File: src/rtl/alu_pkg.sv
// ---------------------------------------------------------------------------
// alu_pkg
// Shared types for the sequential ALU: op codes, FSM states and the flag
// bundle. Also a small helper that classifies shift op codes.
// ---------------------------------------------------------------------------
package alu_pkg;

    typedef enum logic [2:0] {
        OP_AND = 3'b000,
        OP_OR  = 3'b001,
        OP_XOR = 3'b010,
        OP_ADD = 3'b011,
        OP_SUB = 3'b100,
        OP_SLL = 3'b101,
        OP_SRA = 3'b110,
        OP_SRL = 3'b111
    } op_t;

    typedef enum logic [1:0] {
        REPOSO   = 2'd0,
        DESPLAZA = 2'd1,
        HECHO    = 2'd2
    } estado_t;

    typedef struct packed {
        logic cero;
        logic negativo;
        logic acarreo;
        logic desborde;
    } banderas_t;

    // Shift ops are the only multi-cycle ones.
    function automatic logic es_desplazamiento(input op_t op);
        return (op == OP_SLL) || (op == OP_SRA) || (op == OP_SRL);
    endfunction

endpackage

File: src/rtl/unidad_desplazamiento.sv
// ---------------------------------------------------------------------------
// unidad_desplazamiento
// Serial shifter: one bit per clock, driven by a down-counter.
//   clk, rst  : clock, synchronous active-high reset
//   load      : capture dato/modo/cnt (start a new shift)
//   modo      : OP_SLL / OP_SRA / OP_SRL
//   dato      : value to shift
//   cnt       : number of single-bit steps (0 = nothing to do)
//   dato_out  : value after the step being taken this cycle
//   bit_out   : bit that leaves the register in this cycle's step
//   fin       : this cycle performs the last step
// dato_out/bit_out are combinational look-ahead so the owner can register
// the final value on the same edge the last step happens.
// ---------------------------------------------------------------------------
module unidad_desplazamiento
    import alu_pkg::*;
#(
    parameter int M  = 4,
    parameter int CW = $clog2(M + 1)
) (
    input  logic          clk,
    input  logic          rst,
    input  logic          load,
    input  op_t           modo,
    input  logic [M-1:0]  dato,
    input  logic [CW-1:0] cnt,
    output logic [M-1:0]  dato_out,
    output logic          bit_out,
    output logic          fin
);

    logic [M-1:0]  dato_q, dato_d;
    logic [CW-1:0] cnt_q, cnt_d;
    op_t           modo_q, modo_d;

    // Single step from the current register contents.
    always_comb begin
        dato_out = {1'b0, dato_q[M-1:1]};
        bit_out  = dato_q[0];
        case (modo_q)
            OP_SLL: begin
                dato_out = {dato_q[M-2:0], 1'b0};
                bit_out  = dato_q[M-1];
            end
            OP_SRA: begin
                dato_out = {dato_q[M-1], dato_q[M-1:1]};
                bit_out  = dato_q[0];
            end
            default: begin
                dato_out = {1'b0, dato_q[M-1:1]};
                bit_out  = dato_q[0];
            end
        endcase
    end

    assign fin = (cnt_q == CW'(1));

    always_comb begin
        dato_d = dato_q;
        cnt_d  = cnt_q;
        modo_d = modo_q;
        if (load) begin
            dato_d = dato;
            cnt_d  = cnt;
            modo_d = modo;
        end else if (cnt_q != '0) begin
            dato_d = dato_out;
            cnt_d  = cnt_q - CW'(1);
        end
    end

    always_ff @(posedge clk) begin
        if (rst) begin
            dato_q <= '0;
            cnt_q  <= '0;
            modo_q <= OP_AND;
        end else begin
            dato_q <= dato_d;
            cnt_q  <= cnt_d;
            modo_q <= modo_d;
        end
    end

endmodule

File: src/rtl/alu_secuencial.sv
// ---------------------------------------------------------------------------
// alu_secuencial
// Registered ALU with valid/ready on both sides. Logic/arithmetic ops take
// one cycle; shifts are iterated bit-serially by unidad_desplazamiento.
//   clk, rst        : clock, synchronous active-high reset
//   expresionA/B    : operands (B is the shift amount for shifts)
//   operacion       : op code (alu_pkg::op_t)
//   entrada_valida  : request valid       entrada_lista : can accept
//   resultado       : registered result   cero/negativo/acarreo/desborde
//   salida_valida   : result valid        salida_lista  : downstream ready
// ---------------------------------------------------------------------------
module alu_secuencial
    import alu_pkg::*;
#(
    parameter int M = 4
) (
    input  logic         clk,
    input  logic         rst,
    input  logic [M-1:0] expresionA,
    input  logic [M-1:0] expresionB,
    input  logic [2:0]   operacion,
    input  logic         entrada_valida,
    output logic         entrada_lista,
    output logic [M-1:0] resultado,
    output logic         cero,
    output logic         negativo,
    output logic         acarreo,
    output logic         desborde,
    output logic         salida_valida,
    input  logic         salida_lista
);

    localparam int         CW    = $clog2(M + 1);
    localparam logic [M:0] M_EXT = (M + 1)'(M);

    estado_t       estado_q, estado_d;
    logic [M-1:0]  resultado_q, resultado_d;
    banderas_t     flags_q, flags_d;

    op_t           op;
    logic          acepta;
    logic          carga;
    logic [CW-1:0] cnt_sat;
    logic [M:0]    suma, resta;
    logic [M-1:0]  alu_res;
    logic          alu_c, alu_v;
    logic [M-1:0]  sh_dato;
    logic          sh_bit, sh_fin;
    logic          actualiza;
    logic [M-1:0]  res_nuevo;
    logic          acarreo_nuevo, desborde_nuevo;

    assign op            = op_t'(operacion);
    assign entrada_lista = (estado_q == REPOSO) || ((estado_q == HECHO) && salida_lista);
    assign acepta        = entrada_valida && entrada_lista;
    assign salida_valida = (estado_q == HECHO);

    // Shifting by M or more gives the same bits as shifting by exactly M.
    assign cnt_sat = ({1'b0, expresionB} >= M_EXT) ? CW'(M) : expresionB[CW-1:0];

    // Single-cycle datapath.
    always_comb begin
        suma    = {1'b0, expresionA} + {1'b0, expresionB};
        resta   = {1'b0, expresionA} - {1'b0, expresionB};
        alu_res = '0;
        alu_c   = 1'b0;
        alu_v   = 1'b0;
        case (op)
            OP_AND: alu_res = expresionA & expresionB;
            OP_OR:  alu_res = expresionA | expresionB;
            OP_XOR: alu_res = expresionA ^ expresionB;
            OP_ADD: begin
                alu_res = suma[M-1:0];
                alu_c   = suma[M];
                alu_v   = (expresionA[M-1] == expresionB[M-1]) &&
                          (suma[M-1] != expresionA[M-1]);
            end
            OP_SUB: begin
                alu_res = resta[M-1:0];
                alu_c   = ~resta[M];   // no borrow <=> A >= B unsigned
                alu_v   = (expresionA[M-1] != expresionB[M-1]) &&
                          (resta[M-1] != expresionA[M-1]);
            end
            default: alu_res = '0;
        endcase
    end

    unidad_desplazamiento #(
        .M  (M),
        .CW (CW)
    ) u_desp (
        .clk      (clk),
        .rst      (rst),
        .load     (carga),
        .modo     (op),
        .dato     (expresionA),
        .cnt      (cnt_sat),
        .dato_out (sh_dato),
        .bit_out  (sh_bit),
        .fin      (sh_fin)
    );

    always_comb begin
        estado_d       = estado_q;
        carga          = 1'b0;
        actualiza      = 1'b0;
        res_nuevo      = resultado_q;
        acarreo_nuevo  = 1'b0;
        desborde_nuevo = 1'b0;
        case (estado_q)
            REPOSO, HECHO: begin
                if (acepta) begin
                    if (es_desplazamiento(op)) begin
                        if (cnt_sat == '0) begin
                            actualiza = 1'b1;
                            res_nuevo = expresionA;
                            estado_d  = HECHO;
                        end else begin
                            carga    = 1'b1;
                            estado_d = DESPLAZA;
                        end
                    end else begin
                        actualiza      = 1'b1;
                        res_nuevo      = alu_res;
                        acarreo_nuevo  = alu_c;
                        desborde_nuevo = alu_v;
                        estado_d       = HECHO;
                    end
                end else if ((estado_q == HECHO) && salida_lista) begin
                    estado_d = REPOSO;
                end
            end
            DESPLAZA: begin
                // Register the look-ahead value on the edge of the last step.
                if (sh_fin) begin
                    actualiza     = 1'b1;
                    res_nuevo     = sh_dato;
                    acarreo_nuevo = sh_bit;
                    estado_d      = HECHO;
                end
            end
            default: estado_d = REPOSO;
        endcase

        resultado_d = resultado_q;
        flags_d     = flags_q;
        // cero/negativo only move with a new result, so reset leaves them 0.
        if (actualiza) begin
            resultado_d      = res_nuevo;
            flags_d.cero     = (res_nuevo == '0);
            flags_d.negativo = res_nuevo[M-1];
            flags_d.acarreo  = acarreo_nuevo;
            flags_d.desborde = desborde_nuevo;
        end
    end

    always_ff @(posedge clk) begin
        if (rst) begin
            estado_q    <= REPOSO;
            resultado_q <= '0;
            flags_q     <= '0;
        end else begin
            estado_q    <= estado_d;
            resultado_q <= resultado_d;
            flags_q     <= flags_d;
        end
    end

    assign resultado = resultado_q;
    assign cero      = flags_q.cero;
    assign negativo  = flags_q.negativo;
    assign acarreo   = flags_q.acarreo;
    assign desborde  = flags_q.desborde;

endmodule

File: config.mk
export PLATFORM = ihp-sg13g2
export DESIGN_NAME = alu_secuencial
export DESIGN_NICKNAME = d
export VERILOG_FILES = /design/src/rtl/alu_pkg.sv /design/src/rtl/unidad_desplazamiento.sv /design/src/rtl/alu_secuencial.sv
export SDC_FILE = /design/constraint.sdc
export NUM_CORES = 1
export LEC_CHECK = 0
export BUFFER_PORTS_ARGS = -buffer_cell sg13g2_buf_2
export CORE_UTILIZATION = 35
export DETAILED_ROUTE_END_ITERATION = 8
export GPL_ROUTABILITY_DRIVEN = 0
export PLACE_DENSITY = 0.54
export REMOVE_ABC_BUFFERS = 1
export SLEW_MARGIN = 25
export SYNTH_ARGS = -nofsm -noshare
export SYNTH_HDL_FRONTEND = slang
export SYNTH_SLANG_ARGS = --single-unit
File: constraint.sdc
create_clock -name clk -period 1.7 [get_ports clk]
set_input_delay 0.34 -clock clk [delete_from_list [all_inputs] [get_ports clk]]
set_output_delay 0.34 -clock clk [all_outputs]
set_load 0.005 [all_outputs]
==> flow_summary_export.csv, run 1 <==
group,metric,value,unit
outcome,status,"finished, final reports clean",
power,leakagePower,323,nW
power,switching_share,22.3,%
sta,fmax,695,MHz
floorplanning,die_y,130,um
finish,drive_above_1_share,13.7,%
worst_setup_path,worst_ep_arrival_time,1500,ps
synthesis,yosysWarnings,1,
global_routing,grt_pass1_vias,1706,
finish,n_antenna_cell,0,
detailed_routing,wl_per_cell,22.2,um
floorplanning,tapCellCount,0,
global_routing,grt_max_degree,9,
finish,seq_area,931,um2
cts,hold_buffers,0,
floorplanning,dieWidth,130,um
cts,cts-htree-levels,2,
worst_setup_path,cp-start-kind,"primary input",
finish,area_delta_synth_final,11.5,%
cts,cts_tree,"built",
detailed_routing,ant_nets,0,
floorplanning,start_util,37.0,%
placement,placed_cells,286,
power,power_frac_comb,21.5,%
placement,portBuffers,24,
detailed_routing,dr.pass1.iters,4,
global_routing,antenna_found_initial,0,
power,clkPwrFrac,18.7,%
cts,cts_resized,0,
sta,layout_setup_ws,262,ps
synthesis,ys_types,34,
cts,clkLatencyLatePin,190,ps
sta,slew_viol_final,0,
placement,place_ws,87.9,ps
min_path,hp-class,"reg2reg",
synthesis,syn_area_per_cell,13.2,um2
sta,fin_worst_skew,5.47,ps
worst_setup_path,cp_slowest_stage_delay,330,ps
power,internal_power,867,uW
synthesis,netlist_area,3170,um2
power,seqPwrFrac,59.7,%
power,irDropWorstVdd,2.09,mV
finish,final_nets,308,
floorplanning,pin_count,25,
detailed_routing,viasPerCell,5.91,
power,p_sw,250,uW
worst_setup_path,crit_slowest_cell,"nor4_1",
cts,cts_setup_buffers,0,
global_routing,grt-ovfl-total,0,
floorplanning,num_rows,24,
sta,setup_tns,0,ps
finish,final_cells,292,
worst_setup_path,cp_max_fo,7,
detailed_routing,wl_metal3,2980,um
detailed_routing,wl_metal2,3440,um
worst_setup_path,cp_common_cell,"nand4_1",
cts,clockBufferDepth,2,
sta,setup_viol,0,
sta,period_needed,1440,ps
sta,rsz0062_at_grt,"no",
synthesis,syn-instance-count,240,
finish,multi_input_comb_area,1970,um2
sta,fin_crit_sh,84.6,%
sta,finalHoldViolations,0,
detailed_routing,metal4_length,72,um
detailed_routing,drt_iter0_markers,91,
synthesis,synthFlopType,"dfrbpq_1",
cts,path_clk_slew,40,ps
worst_setup_path,crit_path_end_kind,"flip-flop",
worst_setup_path,required,1770,ps
cts,numCtsBuffers,5,
sta,drv_fanout,0,
global_routing,grt_usage,5.34,%
synthesis,synth-seq-cells,19,
placement,hpwlAfterDp,5320,um
cts,clock_sinks,19,
detailed_routing,drc,0,
global_routing,grt_pass1_wl,10400,um
power,power.density,316,nW/um2
floorplanning,core_area,8580,um2
finish,fillCellCount,565,
job,max_cap_viol_count,0,
cts,cts-root-buf,"buf_4",
synthesis,seq_area_frac_synth,29.3,%
floorplanning,fp.dieArea,17000,um2
detailed_routing,vias,1725,
worst_setup_path,path_cells,"buf_2 > buf_1 > nor4_1 > nor3_1 > nor4_2 > nand4_1 > nand4_1 > nor2b_1",
sta,max_slew.worst_pin.slew,329,ps
sta,relSlewSlack,86.9,%
detailed_routing,wl,6490,um
worst_setup_path,crit_type,"in2reg",
## routing by layer
metal   part of all wire [%]  GRT usage, %  vias to the layer above
Metal5                     0             0                        -
Metal4                   1.1             0                        0
Metal3                    46          8.85                       19
Metal2                    53          13.0                      775
Metal1                     -             -                      931
## cells in the final DEF, fill, tap and decap left out, types with 3 or more instances in the layout
master     n
nor2_1    29
buf_2     27
nand2_1   22
a21oi_1   21
dfrbpq_1  19
tiehi     19
buf_1     18
o21ai_1   17
nor2b_1   14
mux2_1    12
nor3_1    11
inv_1     10
nand3_1    9
a21o_1     8
nand2b_1   7
a221oi_1   5
buf_4      5
and2_1     4
and3_1     4
xor2_1     4
a22oi_1    4
or2_1      4
nor4_2     3
or3_1      3
## area by class of cell
| type | count | area share [%] |
|---|---|---|
| clock buffers | 5 | 2.05 |
| clock inverters | 1 | 0.154 |
| inverters | 9 | 1.38 |
| multi-input cells | 194 | 55.6 |
| flip-flops and latches | 19 | 26.3 |
| tie cells | 19 | 3.90 |
| repair buffers | 45 | 10.6 |
## sequential cells by signal, indices dropped and copies added (netlist names)
name	count
resultado	4
u_desp.dato_q	4
u_desp.cnt_q	3
u_desp.modo_q	3
estado_q	2
acarreo	1
cero	1
desborde	1
## logic make-up after synthesis
group                     count (synthesis)  synth area share, %
AOI/OAI and AO/OA                        55                 17.7
muxes                                    12                 6.86
buffers and inverters                    26                 8.41
xor gates and xnor gates                  4                 1.83
DFF                                      19                 29.3
other                                     1                0.229
and+or+nand+nor                         123                 35.6
## cell usage after synthesis (3+ instances only)
cell	number	share of area, %
a21o_1	8	3.2
a21oi_1	21	6.0
a221oi_1	5	2.3
a22oi_1	4	1.4
and2_1	4	1.1
and3_1	4	1.6
buf_1	8	1.8
buf_2	3	0.86
buf_8	5	3.7
dfrbpq_1	19	29
inv_1	9	1.5
mux2_1	12	6.9
nand2_1	22	5.0
nand2b_1	7	2.0
nand3_1	9	2.6
nor2_1	29	6.6
nor2b_1	14	4.0
nor3_1	11	3.1
nor4_2	3	2.1
o21ai_1	17	4.9
or2_1	4	1.1
or3_1	3	1.2
xor2_1	4	1.8
## power by group through the flow
stage | clock, mW | sequential [mW] | combinational [mW]
after floorplan | 0 | 0.668 | 0.148
after global placement | 0 | 0.675 | 0.239
after detailed placement | 0 | 0.675 | 0.239
after CTS | 0.216 | 0.668 | 0.241
after global routing | 0.233 | 0.671 | 0.270
final | 0.209 | 0.667 | 0.241
## critical path: cells and delay by family
family	cells	cell delay, ps
buffers and inverters	2	200
and+or+nand+nor	6	950
## per-stage QoR
| stage | total power [mW] | hold WS [ps] | area (um2) | util, % |
|---|---|---|---|---|
| 2_1_floorplan | 0.816 | 274 | 3090 | - |
| 3_3_place_gp | 0.914 | 300 | 3460 | 40.4 |
| 3_5_place_dp | 0.914 | 300 | 3460 | 40.4 |
| 4_1_cts | 1.12 | 312 | 3540 | 41.3 |
| 5_1_grt | 1.17 | 327 | 3540 | 41.3 |
| 6_report | 1.12 | 303 | 3540 | 41.3 |
## worst paths after layout
kind / endpoint / slack (ps) / cells after the start / start
setup / recovery: resultado[3] / 260 / 8 / expresionB[2]
hold / removal: desborde / 300 / 2 / desborde
setup reg to reg: cero / 320 / 7 / estado_q[0]
hold reg to reg: desborde / 300 / 2 / desborde
(Power assumes the default switching activity.)
==> run 2: changes to the inputs <==
Settings changed: ABC_AREA set to 1, PLACE_DENSITY 0.54 to 0.57.
Clock period 1.7 ns to 1.3 ns, I/O delays scaled along.
==> flow_summary_export.csv, run 2 <==
group,metric,value,unit
min_path,hold_depth,2,
synthesis,synth_comb_area_leader,"simple AND/OR/NAND/NOR gates",
power,p_sw,390,uW
power,irDropWorstVdd,5.93,mV
sta,setup_viol,0,
detailed_routing,wl_metal3,2620,um
cts,clkLatencyLatePin,190,ps
finish,final_nets,359,
cts,numCtsBuffers,5,
synthesis,netlist_area,2780,um2
floorplanning,start_util,36.0,%
worst_setup_path,cp-startpoint,"expresionB[1]",
finish,fin_util,48.2,%
sta,slew_viol_final,0,
placement,placed_area,3540,um2
synthesis,synth.top_cell.area_share,33.5,%
detailed_routing,drt_iter0_markers,50,
synthesis,synth-compound-area-share,15.2,%
power,leakagePower,257,nW
sta,fin_crit_sh,93.2,%
global_routing,grt_pass1_wl,10100,um
sta,period_needed,1210,ps
global_routing,antenna_found_initial,0,
finish,final_common_cell,"buf_1",
worst_setup_path,worst_ep_arrival_time,1270,ps
cts,clockBufferDepth,2,
power,clkPwrFrac,17.0,%
global_routing,grt-ovfl-total,0,
finish,area_delta_synth_final,34.0,%
synthesis,yosysWarnings,1,
detailed_routing,vias,1692,
synthesis,synthFlopType,"dfrbpq_1",
worst_setup_path,required,1360,ps
global_routing,grt_max_degree,9,
global_routing,grt_pass1_vias,1802,
placement,placed_cells,330,
finish,finalInstanceArea,3720,um2
sta,fmax,826,MHz
worst_setup_path,r2r-start,"u_desp.cnt_q[0]",
min_path,hp-class,"in2reg",
worst_setup_path,crit_path_end_kind,"flip-flop",
detailed_routing,wl_per_cell,17.7,um
power,power.density,432,nW/um2
detailed_routing,drc,0,
cts,cts_tree,"built",
synthesis,yosysMostFrequentCell,"nand2_1",
floorplanning,dieWidth,124,um
placement,hpwlAfterDp,5110,um
detailed_routing,metal4_length,19,um
detailed_routing,wl_metal2,3430,um
power,switching_share,24.3,%
finish,n_antenna_cell,0,
power,internal_power,1.21,mW
finish,final_cells,343,
floorplanning,pin_count,25,
power,power,1.61,mW
synthesis,seq_area_frac_synth,33.5,%
power,power_frac_comb,26.1,%
synthesis,syn_area_per_cell,11.7,um2
synthesis,ys_types,28,
detailed_routing,dr.pass1.iters,4,
worst_setup_path,path_cells,"buf_2 > nor2_2 > buf_1 > o21ai_1 > nand2_2 > buf_2 > nand2_1 > inv_1 > buf_1 > a21oi_1 > nand2_1 > a21o_1 > a21oi_1",
finish,seq_area,934,um2
finish,drive_above_1_share,22.2,%
detailed_routing,ant_nets,0,
sta,fin_worst_skew,3.57,ps
worst_setup_path,crit_slowest_cell,"a21o_1",
global_routing,grt_usage,5.68,%
floorplanning,tapCellCount,0,
worst_setup_path,cp_max_fo,5,
worst_setup_path,path_buf_inv,5,
cts,clock_sinks,19,
synthesis,synth.mux.area_fraction,0.654,%
cts,hold_buffers,0,
detailed_routing,viasPerCell,4.93,
synthesis,synth.area.top_cells,"dfrbpq_1 (34%), nand2_1 (12%), nor2_1 (6.5%)",
synthesis,syn-instance-count,237,
floorplanning,fp.dieArea,15400,um2
detailed_routing,routed.top_layer,"Metal4",
floorplanning,core_area,7720,um2
synthesis,synth-simple-area-share,40.2,%
sta,max_slew.worst_pin.slew,226,ps
sta,finalHoldViolations,0,
detailed_routing,wl,6060,um
worst_setup_path,cp-start-kind,"primary input",
worst_setup_path,cp_slowest_stage_delay,140,ps
worst_setup_path,cp_num_cells,13,
outcome,status,"finished, final reports clean",
placement,portBuffers,24,
finish,final_cell_mix,"buf_1 (51), nand2_1 (42), inv_1 (31), buf_2 (31), nor2_1 (24)",
cts,path_clk_slew,40,ps
synthesis,synth-seq-cells,19,
finish,fillCellCount,518,
min_path,hp-start,"rst",
sta,drv_fanout,0,
synthesis,synth_commonest_cells,"nand2_1 (47), inv_1 (33), nor2_1 (25), dfrbpq_1 (19)",
sta,relSlewSlack,91.0,%
sta,rsz0062_at_grt,"yes",
floorplanning,die_y,124,um
cts,cts-root-buf,"buf_4",
job,max_cap_viol_count,0,
worst_setup_path,rr_worst_depth,12,
worst_setup_path,critical_path.top_delay_family,"compound AO/OA/AOI/OAI gates",
finish,multi_input_comb_area,1630,um2
synthesis,yosys.area.top_type,"dfrbpq_1",
floorplanning,num_rows,23,
synthesis,synthXorXnorAreaFrac,1.05,%
cts,cts-htree-levels,2,
power,seqPwrFrac,56.9,%
worst_setup_path,crit_type,"in2reg",
==> run 2: cell count changes after synthesis, moves of 5 or more <==
cell     change
a21o_1       -6
nand3_1      +9
nor2b_1      -8
buf_1        -6
mux2_1      -11
inv_1       +24
buf_8        -5
nand2_1     +25
==> run 2: layer usage <==
layer   vias up  track usage, %
Metal5        -               0
Metal4        0               0
Metal3       10            8.92
Metal2      708            14.5
Metal1      974               -
==> run 2: area by class of cell <==
class                           count  share of cell area, %
Multi-Input combinational cell    176                   43.8
Clock buffer                        5                   1.95
Sequential cell                    19                   25.1
Inverter                           38                   6.15
Clock inverter                      1                  0.146
Timing Repair Buffer               85                   19.2
Tie cell                           19                   3.71
==> run 2: logic make-up after synthesis <==
group / Yosys count
compound gates: 43
xor+xnor: 2
buf+inv: 41
flops: 19
mux: 1
other cells: 1
simple gates: 130
==> run 2: metrics by stage <==
| stage | setup WS [ps] | hold slack (ps) | TNS (ps) |
|---|---|---|---|
| 6_report | 88.9 | 200 | 0 |
| 5_1_grt | -47.2 | 188 | -47.2 |
| 4_1_cts | 88.6 | 196 | 0 |
| 3_5_place_dp | -102 | 293 | -159 |
| 3_3_place_gp | -87.2 | 288 | -103 |
| 2_1_floorplan | -19.6 | 282 | -52.3 |
==> run 2: path summary, 6_finish.rpt <==
check                                end  slack, ps
worst min-delay path            desborde        200
worst min register to register  desborde        300
worst max-delay path             acarreo         90
worst max register to register      cero         90
==> run 2: power by group through the flow <==
stage	registers (mW)	clock network [mW]	logic (mW)
after CTS	0.912	0.279	0.401
after global placement	0.921	0	0.396
after detailed placement	0.921	0	0.399
after floorplan	0.916	0	0.236
final	0.913	0.273	0.419
after global routing	0.919	0.304	0.476
==> run 2: repair_timing <==
| action | CTS | global route |
|---|---|---|
| endpoints found under the setup margin | 0 | 2 |
| resized for setup | 0 | 16 |
| setup buffers | 0 | 7 |
==> run 3: changes to the inputs <==
Settings changed: SETUP_SLACK_MARGIN set to 0.15.
==> flow_summary_export.csv, run 3 (synthesis results as in run 2) <==
group,metric,value,unit
sta,fin_crit_sh,92.2,%
finish,finalInstanceArea,4150,um2
sta,max_slew.worst_pin.slew,184,ps
detailed_routing,vias,1845,
power,power.density,403,nW/um2
cts,cts-htree-levels,2,
sta,finalHoldViolations,0,
finish,final_nets,377,
detailed_routing,viasPerCell,5.11,
global_routing,grt_pass1_vias,1810,
sta,fin_worst_skew,3.83,ps
detailed_routing,wl_per_cell,18.2,um
worst_setup_path,cp_max_fo,3,
min_path,hp-start,"rst",
global_routing,grt_max_degree,9,
sta,slew_viol_final,0,
floorplanning,die_y,124,um
placement,portBuffers,24,
worst_setup_path,cp_slowest_stage_delay,200,ps
power,power,1.68,mW
cts,clkLatencyLatePin,190,ps
worst_setup_path,required,1370,ps
floorplanning,num_rows,23,
worst_setup_path,r2r-start,"u_desp.cnt_q[0]",
min_path,hold_depth,2,
placement,placed_area,3540,um2
placement,hpwlAfterDp,5110,um
worst_setup_path,crit_slowest_cell,"dfrbpq_2",
worst_setup_path,path_buf_inv,2,
finish,n_antenna_cell,0,
sta,fmax,834,MHz
detailed_routing,dr.pass1.iters,4,
floorplanning,pin_count,25,
finish,final_cells,361,
cts,hold_buffers,0,
floorplanning,core_area,7720,um2
worst_setup_path,cp_num_cells,12,
cts,clockBufferDepth,2,
power,leakagePower,242,nW
cts,cts-root-buf,"buf_4",
sta,relSlewSlack,92.7,%
worst_setup_path,critical_path.top_delay_family,"simple AND/OR/NAND/NOR gates",
worst_setup_path,crit_type,"reg2reg",
worst_setup_path,reg2reg_to,"cero",
worst_setup_path,path_cells,"inv_2 > nor3_2 > nand3_1 > inv_2 > a21oi_2 > nor2_2 > nand2_2 > nor2_2 > nand3_1 > nor2b_2 > nor2b_1 > nor2b_1",
cts,path_clk_slew,40,ps
detailed_routing,wl,6580,um
finish,final_common_cell,"buf_1",
finish,area_delta_synth_final,49.7,%
floorplanning,dieWidth,124,um
cts,clock_sinks,19,
sta,period_needed,1200,ps
cts,numCtsBuffers,5,
detailed_routing,drc,0,
sta,drv_fanout,0,
placement,placed_cells,330,
min_path,hold_end,"desborde",
worst_setup_path,cp-startpoint,"u_desp.cnt_q[0]",
cts,cts_tree,"built",
sta,setup_tns,0,ps
worst_setup_path,worst_ep_arrival_time,1270,ps
finish,multi_input_comb_area,1720,um2
worst_setup_path,rr_worst_depth,12,
power,irDropWorstVdd,5.05,mV
floorplanning,start_util,36.0,%
finish,final_cell_mix,"buf_1 (63), nand2_1 (35), buf_2 (28)",
global_routing,grt-ovfl-total,0,
outcome,status,"finished, final reports clean",
worst_setup_path,cp-start-kind,"flip-flop",
global_routing,antenna_found_initial,0,
worst_setup_path,crit_path_end_kind,"flip-flop",
floorplanning,tapCellCount,0,
sta,setup_viol,0,
floorplanning,fp.dieArea,15400,um2
sta,rsz0062_at_grt,"yes",
global_routing,grt_pass1_wl,10200,um
finish,drive_above_1_share,29.9,%
job,max_cap_viol_count,0,
global_routing,grt_usage,5.71,%
min_path,hp-class,"in2reg",
worst_setup_path,rrSetupSlack,100,ps
detailed_routing,drt_iter0_markers,68,
detailed_routing,ant_nets,0,
finish,fillCellCount,484,
finish,seq_area,936,um2
==> run 3: cell types whose count changed in the layout (fill, tap and decap cells not counted), moves of 4 or more <==
| cell | previous run | this run |
|---|---|---|
| buf_1 | 51 | 63 |
| nor2_2 | 4 | 11 |
| nor2_1 | 24 | 17 |
| nand2_1 | 42 | 35 |
| inv_1 | 31 | 27 |
| nand2_2 | 10 | 17 |
| buf_8 | 2 | 6 |
==> run 3: metrics by stage <==
stage	setup slack [ps]	utilization [%]	hold WS (ps)
finish	101	53.8	200
global route	-33.0	53.8	188
CTS	110	47.2	196
detailed placement	-102	45.8	293
global placement	-87.2	45.8	288
floorplan	-19.6	-	282
==> run 3: power breakdown <==
group	internal, mW	switching, mW
combinational	0.235	0.253
sequential	0.884	0.0305
clock	0.143	0.130
total	1.26	0.413
==> run 3: worst max path at each step <==
stage,to,slack (ps)
3_5_place_dp,cero,-100
2_1_floorplan,u_desp.dato_q[0],-20
5_1_grt,cero,-30
6_report,cero,100
4_1_cts,cero,110
3_3_place_gp,cero,-90
==> run 3: routing by layer <==
layer / up-vias / routed length (um) / global-route usage [%]
Metal5: - / 0 / 0
Metal4: 0 / 91 / 0
Metal3: 36 / 2730 / 8.92
Metal2: 798 / 3760 / 14.7
Metal1: 1011 / - / -
==> run 3: layout make-up <==
| cell class | count | area share, % |
|---|---|---|
| Tie cell | 19 | 3.32 |
| Timing Repair Buffer | 103 | 24.8 |
| Clock inverter | 1 | 0.131 |
| Sequential cell | 19 | 22.5 |
| Clock buffer | 5 | 1.75 |
| Inverter | 38 | 6.03 |
| Multi-Input combinational cell | 176 | 41.4 |
==> run 3: worst register-to-register path: stages, from the launching register on <==
cell and delay, ps:
dfrbpq_2 200, inv_2 40, nor3_2 160, nand3_1 160, inv_2 70, a21oi_2 40
nor2_2 70, nand2_2 60, nor2_2 60, nand3_1 90, nor2b_2 60, nor2b_1 40
nor2b_1 40
==> run 3: repair_timing <==
item | 4_1_cts | 5_1_grt
resized for setup | 4 | 62
pin swaps | 4 | 32
setup endpoints to repair | 3 | 14
setup buffers | 3 | 22
